==> src/rtl/keypad_scan.sv <==
// 4x3 matrix keypad scanner: column drive, synchronised row sampling, single-key debounce.
// Define KEYPAD_REPEAT_EN to re-pulse key_valid every REPEAT_FRAMES frames while a key is held.
module keypad_scan #(
    parameter int unsigned SCAN_DIV      = 4,
    parameter int unsigned DEBOUNCE      = 5,
    parameter int unsigned REPEAT_FRAMES = 40
) (
    input  logic       clk_1khz,
    input  logic       rst,
    input  logic [3:0] key_row,
    output logic [2:0] key_col,
    output logic [3:0] key_code,
    output logic       key_valid,
    output logic       key_held,
    output logic       key_star
);

    localparam int unsigned SlotW = $clog2(SCAN_DIV);

    typedef enum logic {StIdle, StCheck} state_e;

    if (SCAN_DIV < 3 || DEBOUNCE < 1 || DEBOUNCE > 15 || REPEAT_FRAMES < 1) begin : g_cfg_err
        $error("keypad_scan: parameter out of range");
    end

    function automatic logic [3:0] key_map(input int unsigned r, input int unsigned c);
        if (r < 3) return 4'(3 * r + c + 1);
        case (c)
            0:       return 4'hA;
            1:       return 4'h0;
            default: return 4'hB;
        endcase
    endfunction

    logic [SlotW-1:0] slot_q, slot_d;
    logic [1:0]       col_q, col_d;
    logic [3:0]       row_s1_q, row_s2_q, cap0_q, cap1_q;
    logic [3:0]       prev_q, prev_d, stable_q, stable_d;
    logic [3:0]       code_q, code_d;
    logic             valid_q, valid_d, held_q, held_d, star_q, star_d;
    state_e           state_q, state_d;
    logic             slot_last, frame_end, accept, rpt_fire;
    logic [3:0]       frame_rows [3];
    logic [3:0]       hits, found, cand;

    assign slot_last = (slot_q == SlotW'(SCAN_DIV - 1));
    assign frame_end = slot_last && (col_q == 2'd2);

    always_comb begin
        slot_d = slot_last ? '0 : slot_q + SlotW'(1);
        col_d  = col_q;
        if (slot_last) col_d = (col_q == 2'd2) ? 2'd0 : col_q + 2'd1;
    end

    // Column 2 is evaluated from the live synchronizer output on the frame-end cycle.
    assign frame_rows[0] = cap0_q;
    assign frame_rows[1] = cap1_q;
    assign frame_rows[2] = row_s2_q;

    always_comb begin
        hits  = '0;
        found = 4'hF;
        for (int c = 0; c < 3; c++) begin
            for (int r = 0; r < 4; r++) begin
                if (frame_rows[c][r]) begin
                    hits  = hits + 4'd1;
                    found = key_map(r, c);
                end
            end
        end
        cand = (hits == 4'd1) ? found : 4'hF;
    end

    // State register.
    always_ff @(posedge clk_1khz or posedge rst) begin
        if (rst) begin
            slot_q   <= '0;
            col_q    <= '0;
            row_s1_q <= '0;
            row_s2_q <= '0;
            cap0_q   <= '0;
            cap1_q   <= '0;
            prev_q   <= 4'hF;
            stable_q <= '0;
            state_q  <= StIdle;
            code_q   <= 4'hF;
            valid_q  <= 1'b0;
            held_q   <= 1'b0;
            star_q   <= 1'b0;
        end else begin
            slot_q   <= slot_d;
            col_q    <= col_d;
            row_s1_q <= key_row;
            row_s2_q <= row_s1_q;
            if (slot_last && col_q == 2'd0) cap0_q <= row_s2_q;
            if (slot_last && col_q == 2'd1) cap1_q <= row_s2_q;
            prev_q   <= prev_d;
            stable_q <= stable_d;
            state_q  <= state_d;
            code_q   <= code_d;
            valid_q  <= valid_d;
            held_q   <= held_d;
            star_q   <= star_d;
        end
    end

    // Next-state logic for the debounce FSM.
    always_comb begin
        state_d  = state_q;
        prev_d   = prev_q;
        stable_d = stable_q;
        accept   = 1'b0;
        if (frame_end) begin
            prev_d = cand;
            if (cand != prev_q)                  stable_d = 4'd1;
            else if (stable_q != 4'(DEBOUNCE))   stable_d = stable_q + 4'd1;
            accept = (stable_d == 4'(DEBOUNCE)) && (cand != code_q);
            unique case (state_q)
                StIdle:  if (cand != code_q && !accept) state_d = StCheck;
                StCheck: if (accept || cand == code_q)  state_d = StIdle;
                default: state_d = StIdle;
            endcase
        end
    end

`ifdef KEYPAD_REPEAT_EN
    localparam int unsigned RptW = $clog2(REPEAT_FRAMES + 1);

    logic [RptW-1:0] rpt_q, rpt_d;

    always_comb begin
        rpt_d    = rpt_q;
        rpt_fire = 1'b0;
        if (frame_end) begin
            if (accept || code_q == 4'hF) begin
                rpt_d = '0;
            end else if (rpt_q == RptW'(REPEAT_FRAMES - 1)) begin
                rpt_d    = '0;
                rpt_fire = 1'b1;
            end else begin
                rpt_d = rpt_q + RptW'(1);
            end
        end
    end

    always_ff @(posedge clk_1khz or posedge rst) begin
        if (rst) rpt_q <= '0;
        else     rpt_q <= rpt_d;
    end
`else
    assign rpt_fire = 1'b0;
`endif

    // Output logic: all key outputs are registered so they change together.
    always_comb begin
        code_d  = accept ? cand : code_q;
        valid_d = (accept && cand != 4'hF) || rpt_fire;
        held_d  = (code_d != 4'hF);
        star_d  = (code_d == 4'hA);
    end

    assign key_col   = 3'(3'b001 << col_q);
    assign key_code  = code_q;
    assign key_valid = valid_q;
    assign key_held  = held_q;
    assign key_star  = star_q;

endmodule

==> config.mk <==
export PLATFORM = ihp-sg13g2
export DESIGN_NAME = keypad_scan
export DESIGN_NICKNAME = d
export VERILOG_FILES = /design/src/rtl/keypad_scan.sv
export SDC_FILE = /design/constraint.sdc
export NUM_CORES = 1
export LEC_CHECK = 0
export BUFFER_PORTS_ARGS = -buffer_cell sg13g2_buf_2
export CORE_MARGIN = 25
export CORE_UTILIZATION = 30
export CTS_CLUSTER_DIAMETER = 120
export CTS_CLUSTER_SIZE = 7
export DETAILED_ROUTE_END_ITERATION = 8
export SYNTH_ARGS = -nofsm -noshare
export SYNTH_HDL_FRONTEND = slang
export SYNTH_SLANG_ARGS = --single-unit
==> constraint.sdc <==
create_clock -name clk_1khz -period 2.5 [get_ports clk_1khz]
set_input_delay 0.5 -clock clk_1khz [delete_from_list [all_inputs] [get_ports clk_1khz]]
set_output_delay 0.5 -clock clk_1khz [all_outputs]
set_load 0.01 [all_outputs]
== After elaboration in Yosys (flattened, before gate mapping) ==
Cells that the tools add are included.

* Reduce and logical (&&, ||, !) cells: 6
* Eq/ne operators: 11
* Mux-type cells: 32
* Add/subtract/negate cells: 14
* Shift operators: 1

{| class="wikitable"
|+ Operators with widths
! operator !! number
|-
| two-way mux 4 bit || 28
|-
| adder 4 x 1 -> 4 bit (second input constant) || 12
|-
| != test 4 bit || 2
|-
| != test 4 bit (second input constant) || 2
|-
| logical AND 1 bit || 5
|-
| adder 2 x 1 -> 2 bit (second input constant) || 2
|-
| equality test 2 bit (second input constant) || 2
|-
| equality test 4 x 1 -> 1 bit (second input constant) || 1
|-
| equality test 4 x 3 -> 1 bit (second input constant) || 1
|-
| equality test 4 bit (second input constant) || 1
|-
| two-way mux 2 bit || 2
|-
| != test 4 x 3 -> 1 bit (second input constant) || 1
|-
| left shift 1 x 2 -> 3 bit (first input constant) || 1
|-
| equality test 2 x 1 -> 1 bit (second input constant) || 1
|-
| zero test 2 bit || 1
|-
| two-way mux 1 bit || 2
|}

* Output and inout bits: 10
* Logic and storage cells: 76
* Register bits: 35
* Input bits: 6

== Longest topological paths before layout ==
Gate-level depths: netlist of run 1.

* Depth after elaboration: 33
* Depth in mapped cells: 13
* Gate-level depth less buffers: 10

== Least setup slack after synthesis of run 1 ==
OpenSTA, ideal clock, no wires.

* Path kind: reg2reg
* Start: reg cap0_q[2]
* End: reg star_q (netlist: key_star)
* Setup time: 0.119 ns
* Stages on the path, launching flop included: 12
* Path buffers: 1
* Period minus slack after synthesis: 2.236 ns
* Arrival time: 2.117 ns
* Data required time: 2.381 ns
* Slack: 0.264 ns
* Path through: dfrbpq_1 > xor2_1 > xor2_1 > xnor2_1 > and2_1 > a221oi_1 > or4_1 > or4_1 > o21ai_1 > nand4_1 > buf_4 > mux2_1

* Longest elaborated chain between the ends: 29
* Elaborated cells between the ends (all ways): 40
* Those cells by class: 9 x add/sub; 5 x eq/ne; 25 x mux; 1 x reduce/logical

{| class="wikitable"
|+ RTL lines
! what !! line !! source
|-
| start: declaration || 37 || <nowiki>logic [3:0] row_s1_q, row_s2_q, cap0_q, cap1_q;</nowiki>
|-
| start signal: assignment || 95 || <nowiki>if (slot_last && col_q == 2'd0) cap0_q <= row_s2_q;</nowiki>
|-
| two-way mux 4 bit || 65 || <nowiki>if (frame_rows[c][r]) begin</nowiki>
|-
| adder 4 x 1 -> 4 bit || 66 || <nowiki>hits = hits + 4'd1;</nowiki>
|-
| two-way mux 4 bit || 65 ||
|-
| adder 4 x 1 -> 4 bit || 66 ||
|-
| two-way mux 4 bit || 65 ||
|-
| adder 4 x 1 -> 4 bit || 66 ||
|-
| two-way mux 4 bit || 65 ||
|-
| adder 4 x 1 -> 4 bit || 66 ||
|-
| (+14 left out) || -- ||
|-
| two-way mux 4 bit || 115 || <nowiki>if (cand != prev_q) stable_d = 4'd1;</nowiki>
|-
| two-way mux 4 bit || 113 || <nowiki>if (frame_end) begin</nowiki>
|-
| equality test 4 x 3 -> 1 bit || 117 || <nowiki>accept = (stable_d == 4'(DEBOUNCE)) && (cand != code_q);</nowiki>
|-
| logical AND 1 bit || 117 ||
|-
| two-way mux 1 bit || 113 ||
|-
| two-way mux 4 bit * || 156 || <nowiki>code_d = accept ? cand : code_q;</nowiki>
|-
| equality test 4 bit * || 159 || <nowiki>star_d = (code_d == 4'hA);</nowiki>
|-
| named net star_d || 40 || <nowiki>logic valid_q, valid_d, held_q, held_d, star_q, star_d;</nowiki>
|-
| end signal: assignment || 103 || <nowiki>star_q <= star_d;</nowiki>
|-
| end: declaration || 40 ||
|}

The timed path passes the listed nets; every way through them passes the cells marked *. The select of a mux whose other input is x is not followed.
A chain may end at the register's enable or synchronous reset.

== Worst setup path after layout of run 1 ==
* Start: reg cap0_q[2]
* End: reg code_q[2] (netlist: key_code[2])

* Longest elaborated chain between the ends: 28
* Elaborated cells between the ends (all ways): 39
* Those cells by class: 9 x add/sub; 4 x eq/ne; 25 x mux; 1 x reduce/logical

{| class="wikitable"
|+ RTL lines
! what !! line !! source
|-
| two-way mux 4 bit || 65 ||
|-
| adder 4 x 1 -> 4 bit || 66 ||
|-
| two-way mux 4 bit || 65 ||
|-
| adder 4 x 1 -> 4 bit || 66 ||
|-
| two-way mux 4 bit || 65 ||
|-
| adder 4 x 1 -> 4 bit || 66 ||
|-
| two-way mux 4 bit || 65 ||
|-
| adder 4 x 1 -> 4 bit || 66 ||
|-
| (+12 left out) || -- ||
|-
| two-way mux 4 bit * || 71 || <nowiki>cand = (hits == 4'd1) ? found : 4'hF;</nowiki>
|-
| != test 4 bit || 115 ||
|-
| two-way mux 4 bit || 115 ||
|-
| two-way mux 4 bit || 113 ||
|-
| equality test 4 x 3 -> 1 bit || 117 ||
|-
| logical AND 1 bit || 117 ||
|-
| two-way mux 1 bit || 113 ||
|-
| two-way mux 4 bit * || 156 ||
|-
| end signal: assignment || 100 || <nowiki>code_q <= code_d;</nowiki>
|-
| end: declaration || 39 || <nowiki>logic [3:0] code_q, code_d;</nowiki>
|}

Mark *: on every way between the ends. The rest lies on a longest branch, timed or not. The select of a mux whose other input is x is not followed.

==> metrics.md, run 1 <==
| Metric | Value |
|---|---|
| Status | `finished, final reports clean` |
| ANT cells | `0` |
| Kind of critical path | `reg -> reg` |
| Leakage | `628 nW` |
| CTS tree | `built` |
| Worst Max-Slew Pin Slew | `444 ps` |
| Crit start category | `flop` |
| Clock Tree Buf Depth | `2` |
| Num CTS Buffers | `9` |
| Reg area | `1710 um^2` |
| Setup TNS | `0 ps` |
| Total number of vias | `2621` |
| Flops & latches, synth | `35` |
| Clock power frac | `0.193` |
| WP data required | `2610 ps` |
| Initial DRC count | `168` |
| Initial antenna violation count | `0` |
| Top_reg_cell synth | `dfrbpq_1` |
| H-tree level count | `3` |
| CTS clock-pin slew for the worst setup and hold paths | `40 ps` |
| Die ar. | `30700 um^2` |
| First-pass DRT Iterations | `4` |
| Reg2reg path depth | `14` |
| Pins over their fanout limit | `0` |
| Worst hold path class | `reg -> reg` |
| Gr usage total | `0.0420` |
| Critical path arrival | `2460 ps` |
| Worst-Skew Late Latency | `220 ps` |
| Final GP Congestion | `0.470` |
| Site Rows | `32` |
| Slew HR | `0.823` |
| Initial Utilization | `0.313` |
| Internal | `1.06 mW` |
| WL/cell | `23.6 um` |
| Clock Root Buffer | `buf_4` |
| Die span in x | `175 um` |
| # Taps | `0` |
| Max cap viols | `0` |
| Worst Skew | `4.28 ps` |
| Layout fillers | `1001` |
| Fmax | `0.425 GHz` |
| PD cells | `264 nW/um^2` |
| Gr ovfl total | `0` |
| IO Port Bufs | `15` |
| Reg2Reg Setup Slack | `150 ps` |
| Syn. warnings | `1` |
| Sw frac | `0.235` |
| Post-layout util | `0.348` |
| Top post-synthesis cells by area | `dfrbpq_1 (36%), mux2_1 (6.2%), o21ai_1 (5.6%)` |
| Die span in y | `175 um` |
| Synth-to-Final Area Change | `11.4%` |
| Synth area leader | `dfrbpq_1` |
| First-pass GRT wire length | `15.4 mm` |
| Multi-input gate area | `2730 um^2` |
| Sequential area share after synthesis | `0.365` |
| Worst VDD drop | `3380 uV` |
| Layout cell share with drive strength beyond 1 | `0.0759` |
| Layout Nets | `398` |
| Crit. End Element | `flop` |
| Seq pwr share | `0.599` |
| Worst Hold Launch | `row_s1_q[1]$_DFF_PP0_` |
| Hold EP | `row_s2_q[1]$_DFF_PP0_` |
| Yosys cell types | `27` |
| Vias per cell | `6.64` |
| Crit Path Max Fanout | `7` |
| Psw | `0.326 mW` |
| Combinational Power Share | `0.208` |
| Post-synthesis cell area | `4700 um^2` |
| Antenna-violating nets left | `0` |
| Number of global-route vias before repair | `2604` |
| Number of I/O pins | `16` |
| Tcrit/Tclk final | `0.941` |
| Critical R2R Capture | `key_code[2]$_DFF_PP1_` |
| Post-Syn Nets | `341` |
| DRC | `0` |
| Largest net degree at the start of global routing | `9` |
| Syn Area/Cell | `14.0 um^2` |
| HPWL Detailed | `7.31 mm` |
| Area share of the leading cell type in the synthesized netlist | `0.365` |
| Cts hold-fix bufs | `0` |
| Core box area | `15000 um^2` |
| Minimum clock period | `2350 ps` |
| Worst Hold Depth | `0` |
| Syn Inst Count | `335` |
| Sink Count | `35` |
| Routed WL | `9.34 mm` |
| Final Setup Violations | `0` |
| Hold Violations, Final | `0` |
| R2R Path Start | `cap0_q[2]$_DFFE_PP0P_` |
| Final slew viol count | `0` |
## final cells by class
class / count / share of cell area
repair buffers: 67 / 0.102
flip-flops and latches: 35 / 0.328
multi-input cells: 262 / 0.522
clock inverters: 5 / 0.00520
clock buffers: 9 / 0.0250
inverters: 17 / 0.0177
## Yosys cell counts (5+ instances only)
cell / n
nor2_1: 34
nor2b_1: 5
dfrbpq_1: 35
a21o_1: 6
buf_1: 20
nor4_1: 7
or3_1: 6
o21ai_1: 29
mux2_1: 16
a221oi_1: 9
nor3_1: 16
or4_1: 6
xor2_1: 7
or2_1: 7
nand3b_1: 5
and2_1: 8
nand2_1: 21
nand2b_1: 6
nand4_1: 21
inv_1: 17
a21oi_1: 24
nand3_1: 11
xnor2_1: 10
## power groups by stage
stage	Sequential, mW	Clock [mW]	Combinational [mW]
after floorplan	0.825	0	0.200
after global placement	0.834	0	0.263
after detailed placement	0.836	0	0.267
after CTS	0.828	0.275	0.269
after global routing	0.832	0.299	0.318
final	0.828	0.267	0.287
## critical path, stage by stage (launching register included)
cell and delay (ps):
dfrbpq_1 190, buf_1 140, buf_1 150, nand2_1 130, nor3_1 180, or3_1 160, a21o_1 150, nand3b_1 100
nand4_1 140, buf_4 120, or3_1 200, mux2_1 170, nand4_1 140, buf_4 140, mux2_1 130
## per-stage QoR
stage,std cells,instance area (um^2),setup WS [ps],power [mW],hold slack (ps)
after floorplan,335,4700,264,1.03,184
after global placement,376,5020,172,1.10,185
after detailed placement,376,5020,86.7,1.10,186
after CTS,390,5180,58.3,1.37,197
after global routing,395,5230,-53.7,1.45,201
final,395,5230,147,1.38,195
## metal layers
layer   track usage  up-vias  wire length [um]
Metal1            -     1351                 -
Metal2        0.114     1191              5110
Metal3       0.0585       77              3800
Metal4      0.00217        2               406
Metal5            0        -                21
## worst max path at each step
stage                     startpoint                    end  slack, ps  cells after the start
3_5_place_dp   cap0_q[3]$_DFFE_PP0P_  key_code[3]$_DFF_PP1_         90                     13
3_3_place_gp   cap0_q[3]$_DFFE_PP0P_  key_code[2]$_DFF_PP1_        170                     13
2_1_floorplan  cap0_q[2]$_DFFE_PP0P_     key_star$_DFF_PP0_        260                     11
5_1_grt        cap0_q[2]$_DFFE_PP0P_  key_code[2]$_DFF_PP1_        -50                     15
4_1_cts        cap0_q[3]$_DFFE_PP0P_  key_code[2]$_DFF_PP1_         60                     13
6_report       cap0_q[2]$_DFFE_PP0P_  key_code[2]$_DFF_PP1_        150                     14
## flip-flops by register name, indices dropped and copies added, names as in the netlist
register and count:
slot_q 2, key_held 1, cap1_q 4, row_s2_q 4, cap0_q 4, stable_q 4
row_s1_q 4, prev_q 4, key_star 1, key_code 4, key_valid 1, col_q 2
## kinds of logic after synthesis
| logic type | share of synthesized area |
|---|---|
| xor gates and xnor gates | 0.0525 |
| DFF | 0.365 |
| AOI/OAI and AO/OA | 0.156 |
| muxes | 0.0618 |
| and+or+nand+nor | 0.312 |
| buffers and inverters | 0.0537 |
## cells in the final DEF, fill, tap and decap left out, types with 3 or more instances in the layout
master / netlist / routed
xor2_1: 7 / 7
buf_2: 0 / 19
nor4_1: 7 / 7
nand3b_1: 5 / 5
nor2_1: 34 / 34
and2_1: 8 / 8
or3_1: 6 / 6
mux2_1: 16 / 16
buf_4: 1 / 11
a21oi_1: 24 / 24
or4_1: 6 / 6
nand2_1: 21 / 21
a21o_1: 6 / 6
o21ai_1: 29 / 29
dfrbpq_1: 35 / 35
xnor2_1: 10 / 10
or2_1: 7 / 7
nand2b_1: 6 / 6
nor3_1: 16 / 16
nor2b_1: 5 / 5
nand4_1: 21 / 21
a221oi_1: 9 / 9
and3_1: 3 / 3
buf_1: 20 / 46
a22oi_1: 4 / 4
nand3_1: 11 / 11
inv_1: 17 / 22
## timing repair
| item | 4_1_cts | 5_1_grt |
|---|---|---|
| setup buffers | 0 | 6 |
| gates resized for setup | 0 | 1 |
| setup endpoints to repair | 0 | 11 |
No activity file was read; power rests on OpenSTA's default activity.
==> run 2, diff against run 1 <==
- clock period: 2.5 -> 2.3 ns (I/O delays scaled with it)
==> run 2 against run 1 <==
  * Flip-flop and latch count is the same
  * Worst hold slack barely moved
  * Die area stayed put
  * Register-to-register slack got worse by 80 ps
  * First-iteration DRC count is 29% higher
  * Clock power is 9.0% higher
  * Non-clock buffer count rose by 19
  * Core utilization increased by 1.5 points
  * Clock skew grew 3.4 ps
  * Design area rose by 4.2%
  * Routed wire length is 5.3% higher
  * Critical endpoint is now key_held$_DFF_PP0_
  * Highest routed layer unchanged
==> metrics.md, run 2 (synthesis gave the netlist of run 1 again) <==
| Metric | Value |
|---|---|
| Status | `finished, final reports clean (unchanged)` |
| Initial DRC count | `217 (was 168)` |
| Most frequent cells in the layout | `buf_1 (55), nor2_1 (32), dfrbpq_1 (31) (was buf_1 (46), dfrbpq_1 (35), nor2_1 (34))` |
| Largest net degree at the start of global routing | `9 (unchanged)` |
| CTS tree | `built (unchanged)` |
| Final GP Congestion | `0.505 (was 0.470)` |
| Final Setup Violations | `0 (unchanged)` |
| Sink Count | `35 (unchanged)` |
| Clock Root Buffer | `buf_4 (unchanged)` |
| Worst hold path class | `reg -> reg (unchanged)` |
| IO Port Bufs | `15 (unchanged)` |
| CTS clock-pin slew for the worst setup and hold paths | `40 ps (about the same)` |
| Site Rows | `32 (unchanged)` |
| HPWL Detailed | `7.58 mm (was 7.31 mm)` |
| Initial Utilization | `0.313 (unchanged)` |
| Clock Tree Buf Depth | `2 (unchanged)` |
| Cell count after placement | `378 (was 376)` |
| Antenna-violating nets left | `0 (unchanged)` |
| Cts hold-fix bufs | `0 (unchanged)` |
| Kind of critical path | `reg -> reg (unchanged)` |
| Num CTS Buffers | `9 (unchanged)` |
| Synth-to-Final Area Change | `16.1% (was 11.4%)` |
| Initial antenna violation count | `0 (unchanged)` |
| Layout fillers | `990 (was 1001)` |
| Gr usage total | `0.0430 (was 0.0420)` |
| Routed WL | `9.84 mm (was 9.34 mm)` |
| Total number of vias | `2742 (was 2621)` |
| Number of global-route vias before repair | `2628 (was 2604)` |
| RSZ-0062 raised after global routing | `true` |
| Commonest non-fill, non-tap cell in the layout | `buf_1 (unchanged)` |
| Leakage | `618 nW (was 628 nW)` |
| Critical path arrival | `2330 ps (was 2460 ps)` |
| Tcrit/Tclk final | `0.971 (was 0.941)` |
| WP data required | `2400 ps (was 2610 ps)` |
| Crit. End Element | `flop (unchanged)` |
| ANT cells | `0 (unchanged)` |
| Die span in y | `175 um (unchanged)` |
| Worst VDD drop | `3340 uV (was 3380 uV)` |
| Worst-Skew Late Latency | `220 ps (about the same)` |
| Layout cell share with drive strength beyond 1 | `0.121 (was 0.0759)` |
| Gr ovfl total | `0 (unchanged)` |
| Core box area | `15000 um^2 (unchanged)` |
| H-tree level count | `3 (unchanged)` |
| First-pass GRT wire length | `15.9 mm (was 15.4 mm)` |
| First-pass DRT Iterations | `4 (unchanged)` |
| Fmax | `0.448 GHz (was 0.425 GHz)` |
| Die span in x | `175 um (unchanged)` |
| Worst Max-Slew Pin Slew | `437 ps (was 444 ps)` |
| Post-layout util | `0.363 (was 0.348)` |
| Pins over their fanout limit | `0 (unchanged)` |
| Slew HR | `0.826 (was 0.823)` |
| Vias per cell | `6.62 (was 6.64)` |
| Setup TNS | `0 ps (unchanged)` |
| Max cap viols | `0 (unchanged)` |
| Multi-input gate area | `2760 um^2 (was 2730 um^2)` |
| Minimum clock period | `2230 ps (was 2350 ps)` |
| Hold Violations, Final | `0 (unchanged)` |
| WL/cell | `23.8 um (was 23.6 um)` |
| Number of I/O pins | `16 (unchanged)` |
| Crit Path Max Fanout | `7 (unchanged)` |
| DRC | `0 (unchanged)` |
| Layout Nets | `417 (was 398)` |
| Crit start category | `flop (unchanged)` |
| Final slew viol count | `0 (unchanged)` |
| Final non-filler cell total | `414 (was 395)` |
| # Taps | `0 (unchanged)` |
| Worst Skew | `7.63 ps (was 4.28 ps)` |
| Die ar. | `30700 um^2 (unchanged)` |
| Reg area | `1720 um^2 (was 1710 um^2)` |
| PD cells | `282 nW/um^2 (was 264 nW/um^2)` |
| Total Power Consumption | `1.54 mW (was 1.38 mW)` |
==> run 2: timing repair <==
item / 4_1_cts / 5_1_grt
pin swaps: 1 / 20
setup buffers: 3 / 19
setup endpoints to repair: 6 / 11
gates resized for setup: 1 / 26
gates cloned: 0 / 0
==> run 2: cell type report <==
class / instances / area share
Clock inverter: 5 / 0.00499
Sequential cell: 35 / 0.316
Inverter: 17 / 0.0170
Multi-Input combinational cell: 262 / 0.505
Clock buffer: 9 / 0.0240
Timing Repair Buffer: 86 / 0.133
==> run 2: path summary, 6_finish.rpt <==
kind | from | endpoint | slack, ps | cells past startpoint
worst min-delay path | row_s1_q[2]$_DFF_PP0_ | row_s2_q[2]$_DFF_PP0_ | 200 | 0
min in group asynchronous | rst | cap0_q[1]$_DFFE_PP0P_ | 530 | 2
max in group asynchronous | rst | key_valid$_DFF_PP0_ | 1280 | 4
worst max-delay path | cap0_q[2]$_DFFE_PP0P_ | key_held$_DFF_PP0_ | 70 | 14
worst max register to register | cap0_q[2]$_DFFE_PP0P_ | key_held$_DFF_PP0_ | 70 | 14
worst min register to register | row_s1_q[2]$_DFF_PP0_ | row_s2_q[2]$_DFF_PP0_ | 200 | 0
==> run 2: power by group <==
part           switching (mW)  total, mW  internal [mW]
combinational           0.194      0.347          0.153
sequential             0.0309      0.902          0.872
clock                   0.140      0.291          0.150
==> run 2: through the flow <==
step	hold WS, ps	setup slack (ps)	instance area, um^2
floorplan	184	64.5	4700
global placement	185	51.1	5040
detailed placement	185	-66.5	5040
CTS	196	1.35	5220
global route	199	-56.1	5450
finish	195	67.5	5450
==> run 2: worst max-delay path: stages, from the launching register on <==
cell,delay [ps]
dfrbpq_2,200
xor2_1,170
xor2_1,190
buf_4,150
xnor2_1,130
buf_2,130
nand4_1,100
o21ai_1,70
a221oi_1,170
buf_1,110
or3_1,160
mux2_1,150
nand4_1,100
buf_4,130
mux2_1,130
==> run 2: routing by layer <==
| layer | vias to the layer above | part of all wire | wire (um) | track usage |
|---|---|---|---|---|
| Metal5 | - | 0.00031 | 3 | 0 |
| Metal2 | 1207 | 0.52 | 5160 | 0.113 |
| Metal4 | 2 | 0.063 | 623 | 0.000434 |
| Metal1 | 1383 | - | - | - |
| Metal3 | 150 | 0.41 | 4050 | 0.0643 |
==> run 3, diff against run 2 <==
- BUFFER_PORTS_ARGS: -buffer_cell sg13g2_buf_2 -> not set
- CORE_ASPECT_RATIO: not set -> 0.8
- DONT_BUFFER_PORTS: not set -> 1
==> run 3 against run 2 <==
  * Global-route usage about the same
  * Die area grew 0.26%
  * Critical path depth increased by 1
  * Via count down 5.1%
  * Count of clock-buffer cells in the layout is the same
  * Largest cell class unchanged
==> metrics.md, run 3 (synthesis gave the netlist of run 1 again) <==
| Metric | Value |
|---|---|
| Crit Path Max Fanout | `8 (was 7)` |
| Final GP Congestion | `0.485 (was 0.505)` |
| Max cap viols | `0 (unchanged)` |
| # Taps | `0 (unchanged)` |
| Vias per cell | `6.66 (was 6.62)` |
| Post-place setup slack | `-12.6 ps (was -66.5 ps)` |
| Final Setup Violations | `0 (unchanged)` |
| CTS clock-pin slew for the worst setup and hold paths | `30 ps (was 40 ps)` |
| IO Port Bufs | `0 (was 15)` |
| Synth-to-Final Area Change | `13.4% (was 16.1%)` |
| Initial DRC count | `132 (was 217)` |
| Critical R2R Capture | `key_code[3]$_DFF_PP1_ (was key_held$_DFF_PP0_)` |
| Worst Hold Launch | `row_s1_q[1]$_DFF_PP0_ (was row_s1_q[2]$_DFF_PP0_)` |
| HPWL Detailed | `7.45 mm (was 7.58 mm)` |
| Die span in x | `190 um (was 175 um)` |
| Worst Hold Depth | `0 (unchanged)` |
| Slew HR | `0.794 (was 0.826)` |
| Tcrit/Tclk final | `0.952 (was 0.971)` |
| Worst-Skew Late Latency | `170 ps (was 220 ps)` |
| Num CTS Buffers | `9 (unchanged)` |
| Number of global-route vias before repair | `2565 (was 2628)` |
| Site Rows | `29 (was 32)` |
| PD cells | `322 nW/um^2 (was 282 nW/um^2)` |
| Layout cell share with drive strength beyond 1 | `0.0767 (was 0.121)` |
| Die ar. | `30800 um^2 (was 30700 um^2)` |
| Layout Nets | `394 (was 417)` |
| Final slew viol count | `0 (unchanged)` |
| Cts hold-fix bufs | `0 (unchanged)` |
| Crit start category | `flop (unchanged)` |
| Worst hold path class | `reg -> reg (unchanged)` |
| Fmax | `0.457 GHz (was 0.448 GHz)` |
| Reg2Reg Setup Slack | `110 ps (was 70 ps)` |
| Gr usage total | `0.0430 (about the same)` |
| Number of I/O pins | `16 (unchanged)` |
| Final WS setup | `110 ps (was 67.5 ps)` |
| Hold EP | `row_s2_q[1]$_DFF_PP0_ (was row_s2_q[2]$_DFF_PP0_)` |
| Antenna-violating nets left | `0 (unchanged)` |
| Minimum clock period | `2190 ps (was 2230 ps)` |
| Gr ovfl total | `0 (unchanged)` |
| WL/cell | `25.0 um (was 23.8 um)` |
| WP data required | `2350 ps (was 2400 ps)` |
| Pins over their fanout limit | `0 (unchanged)` |
| R2R Path Start | `cap0_q[3]$_DFFE_PP0P_ (was cap0_q[2]$_DFFE_PP0P_)` |
| Most frequent cells in the layout | `buf_1 (51), nor2_1 (33), dfrbpq_1 (31) (was buf_1 (55), nor2_1 (32), dfrbpq_1 (31))` |
| Crit. End Element | `flop (unchanged)` |
| Hold Violations, Final | `0 (unchanged)` |
| Sink Count | `35 (unchanged)` |
| Clock Tree Buf Depth | `2 (unchanged)` |
| First-pass DRT Iterations | `4 (unchanged)` |
| Clock Root Buffer | `buf_8 (was buf_4)` |
| Initial Utilization | `0.308 (was 0.313)` |
| Total number of vias | `2603 (was 2742)` |
| H-tree level count | `3 (unchanged)` |
| Die span in y | `162 um (was 175 um)` |
| DRC | `0 (unchanged)` |
| Initial antenna violation count | `0 (unchanged)` |
| Kind of critical path | `reg -> reg (unchanged)` |
| Post-layout util | `0.349 (was 0.363)` |
| Critical path arrival | `2240 ps (was 2330 ps)` |
| Worst VDD drop | `5070 uV (was 3340 uV)` |
| Leakage | `639 nW (was 618 nW)` |
| Reg2reg path depth | `15 (was 14)` |
| Worst Max-Slew Pin Slew | `517 ps (was 437 ps)` |
| First-pass GRT wire length | `15.5 mm (was 15.9 mm)` |
| Commonest non-fill, non-tap cell in the layout | `buf_1 (unchanged)` |
| ANT cells | `0 (unchanged)` |
| Core box area | `15300 um^2 (was 15000 um^2)` |
| Worst Skew | `2.74 ps (was 7.63 ps)` |
| CTS tree | `built (unchanged)` |
| Routed WL | `9.76 mm (was 9.84 mm)` |
| Status | `finished, final reports clean (unchanged)` |
| Largest net degree at the start of global routing | `9 (unchanged)` |
==> run 3: cell count changes in the layout (fill, tap and decap cells not counted) <==
cell | before | now
a21oi_1 | 22 | 24
nor3_1 | 16 | 15
buf_2 | 26 | 9
nor4_1 | 7 | 5
buf_1 | 55 | 51
buf_4 | 12 | 2
buf_8 | 2 | 10
or2_2 | 1 | 0
nor4_2 | 0 | 2
nor2_2 | 2 | 1
or2_1 | 6 | 7
nor2_1 | 32 | 33
a21oi_2 | 2 | 0
nor3_2 | 0 | 1
==> run 3: what timing repair did <==
item,in CTS,in global routing
gates resized for setup,0,17
endpoints found under the setup margin,9,13
endpoints found under the hold margin,0,0
setup buffers,2,10
pin swaps,1,12
==> run 3: area by class of cell <==
class	count	area (um^2)
Multi-Input combinational cell	262	2770
Sequential cell	35	1720
Clock inverter	5	27.2
Fill cell	1009	9930
Inverter	17	92.5
Timing Repair Buffer	63	504
Clock buffer	9	212
==> run 3: worst max-delay path by stage <==
| stage | slack (ps) | endpoint | startpoint | cells after the start |
|---|---|---|---|---|
| final | 110 | key_code[3]$_DFF_PP1_ | cap0_q[3]$_DFFE_PP0P_ | 15 |
| after global placement | 50 | key_star$_DFF_PP0_ | cap0_q[2]$_DFFE_PP0P_ | 13 |
| after global routing | -3 | key_star$_DFF_PP0_ | cap1_q[1]$_DFFE_PP0P_ | 16 |
| after CTS | 20 | key_code[3]$_DFF_PP1_ | cap0_q[2]$_DFFE_PP0P_ | 14 |
| after floorplan | 60 | key_star$_DFF_PP0_ | cap0_q[2]$_DFFE_PP0P_ | 11 |
| after detailed placement | -10 | key_code[3]$_DFF_PP1_ | cap0_q[2]$_DFFE_PP0P_ | 13 |
==> run 3: per-layer routing <==
metal / vias to the layer above / global-route usage / routed length [um]
Metal5: - / 0 / 0
Metal4: 0 / 0.000292 / 506
Metal1: 1343 / - / -
Metal3: 86 / 0.0718 / 4390
Metal2: 1174 / 0.103 / 4870
==> run 3: stage by stage <==
| stage | area (um^2) | cells | total power [mW] | hold WS (ps) | setup TNS (ps) |
|---|---|---|---|---|---|
| finish | 5330 | 391 | 1.71 | 191 | 0 |
| global route | 5330 | 391 | 1.79 | 195 | -4.82 |
| CTS | 5180 | 381 | 1.68 | 191 | 0 |
| detailed placement | 4920 | 365 | 1.20 | 184 | -26.6 |
| global placement | 4920 | 365 | 1.19 | 187 | 0 |
| floorplan | 4700 | 335 | 1.11 | 184 | 0 |
==> run 3: power by group <==
group	internal [mW]	switching (mW)
combinational	0.146	0.195
clock	0.293	0.175
sequential	0.874	0.0296
total	1.31	0.400
==> run 3: worst max-delay path, cell delays in order, from the launching register on <==
cell	delay, ps
dfrbpq_2	190
buf_1	160
buf_1	160
nand3b_1	100
a21oi_1	90
or3_1	180
a21o_1	150
o21ai_1	100
a221oi_1	90
buf_2	120
buf_2	80
or4_1	160
o21ai_1	80
nand4_1	150
buf_4	130
mux2_1	140
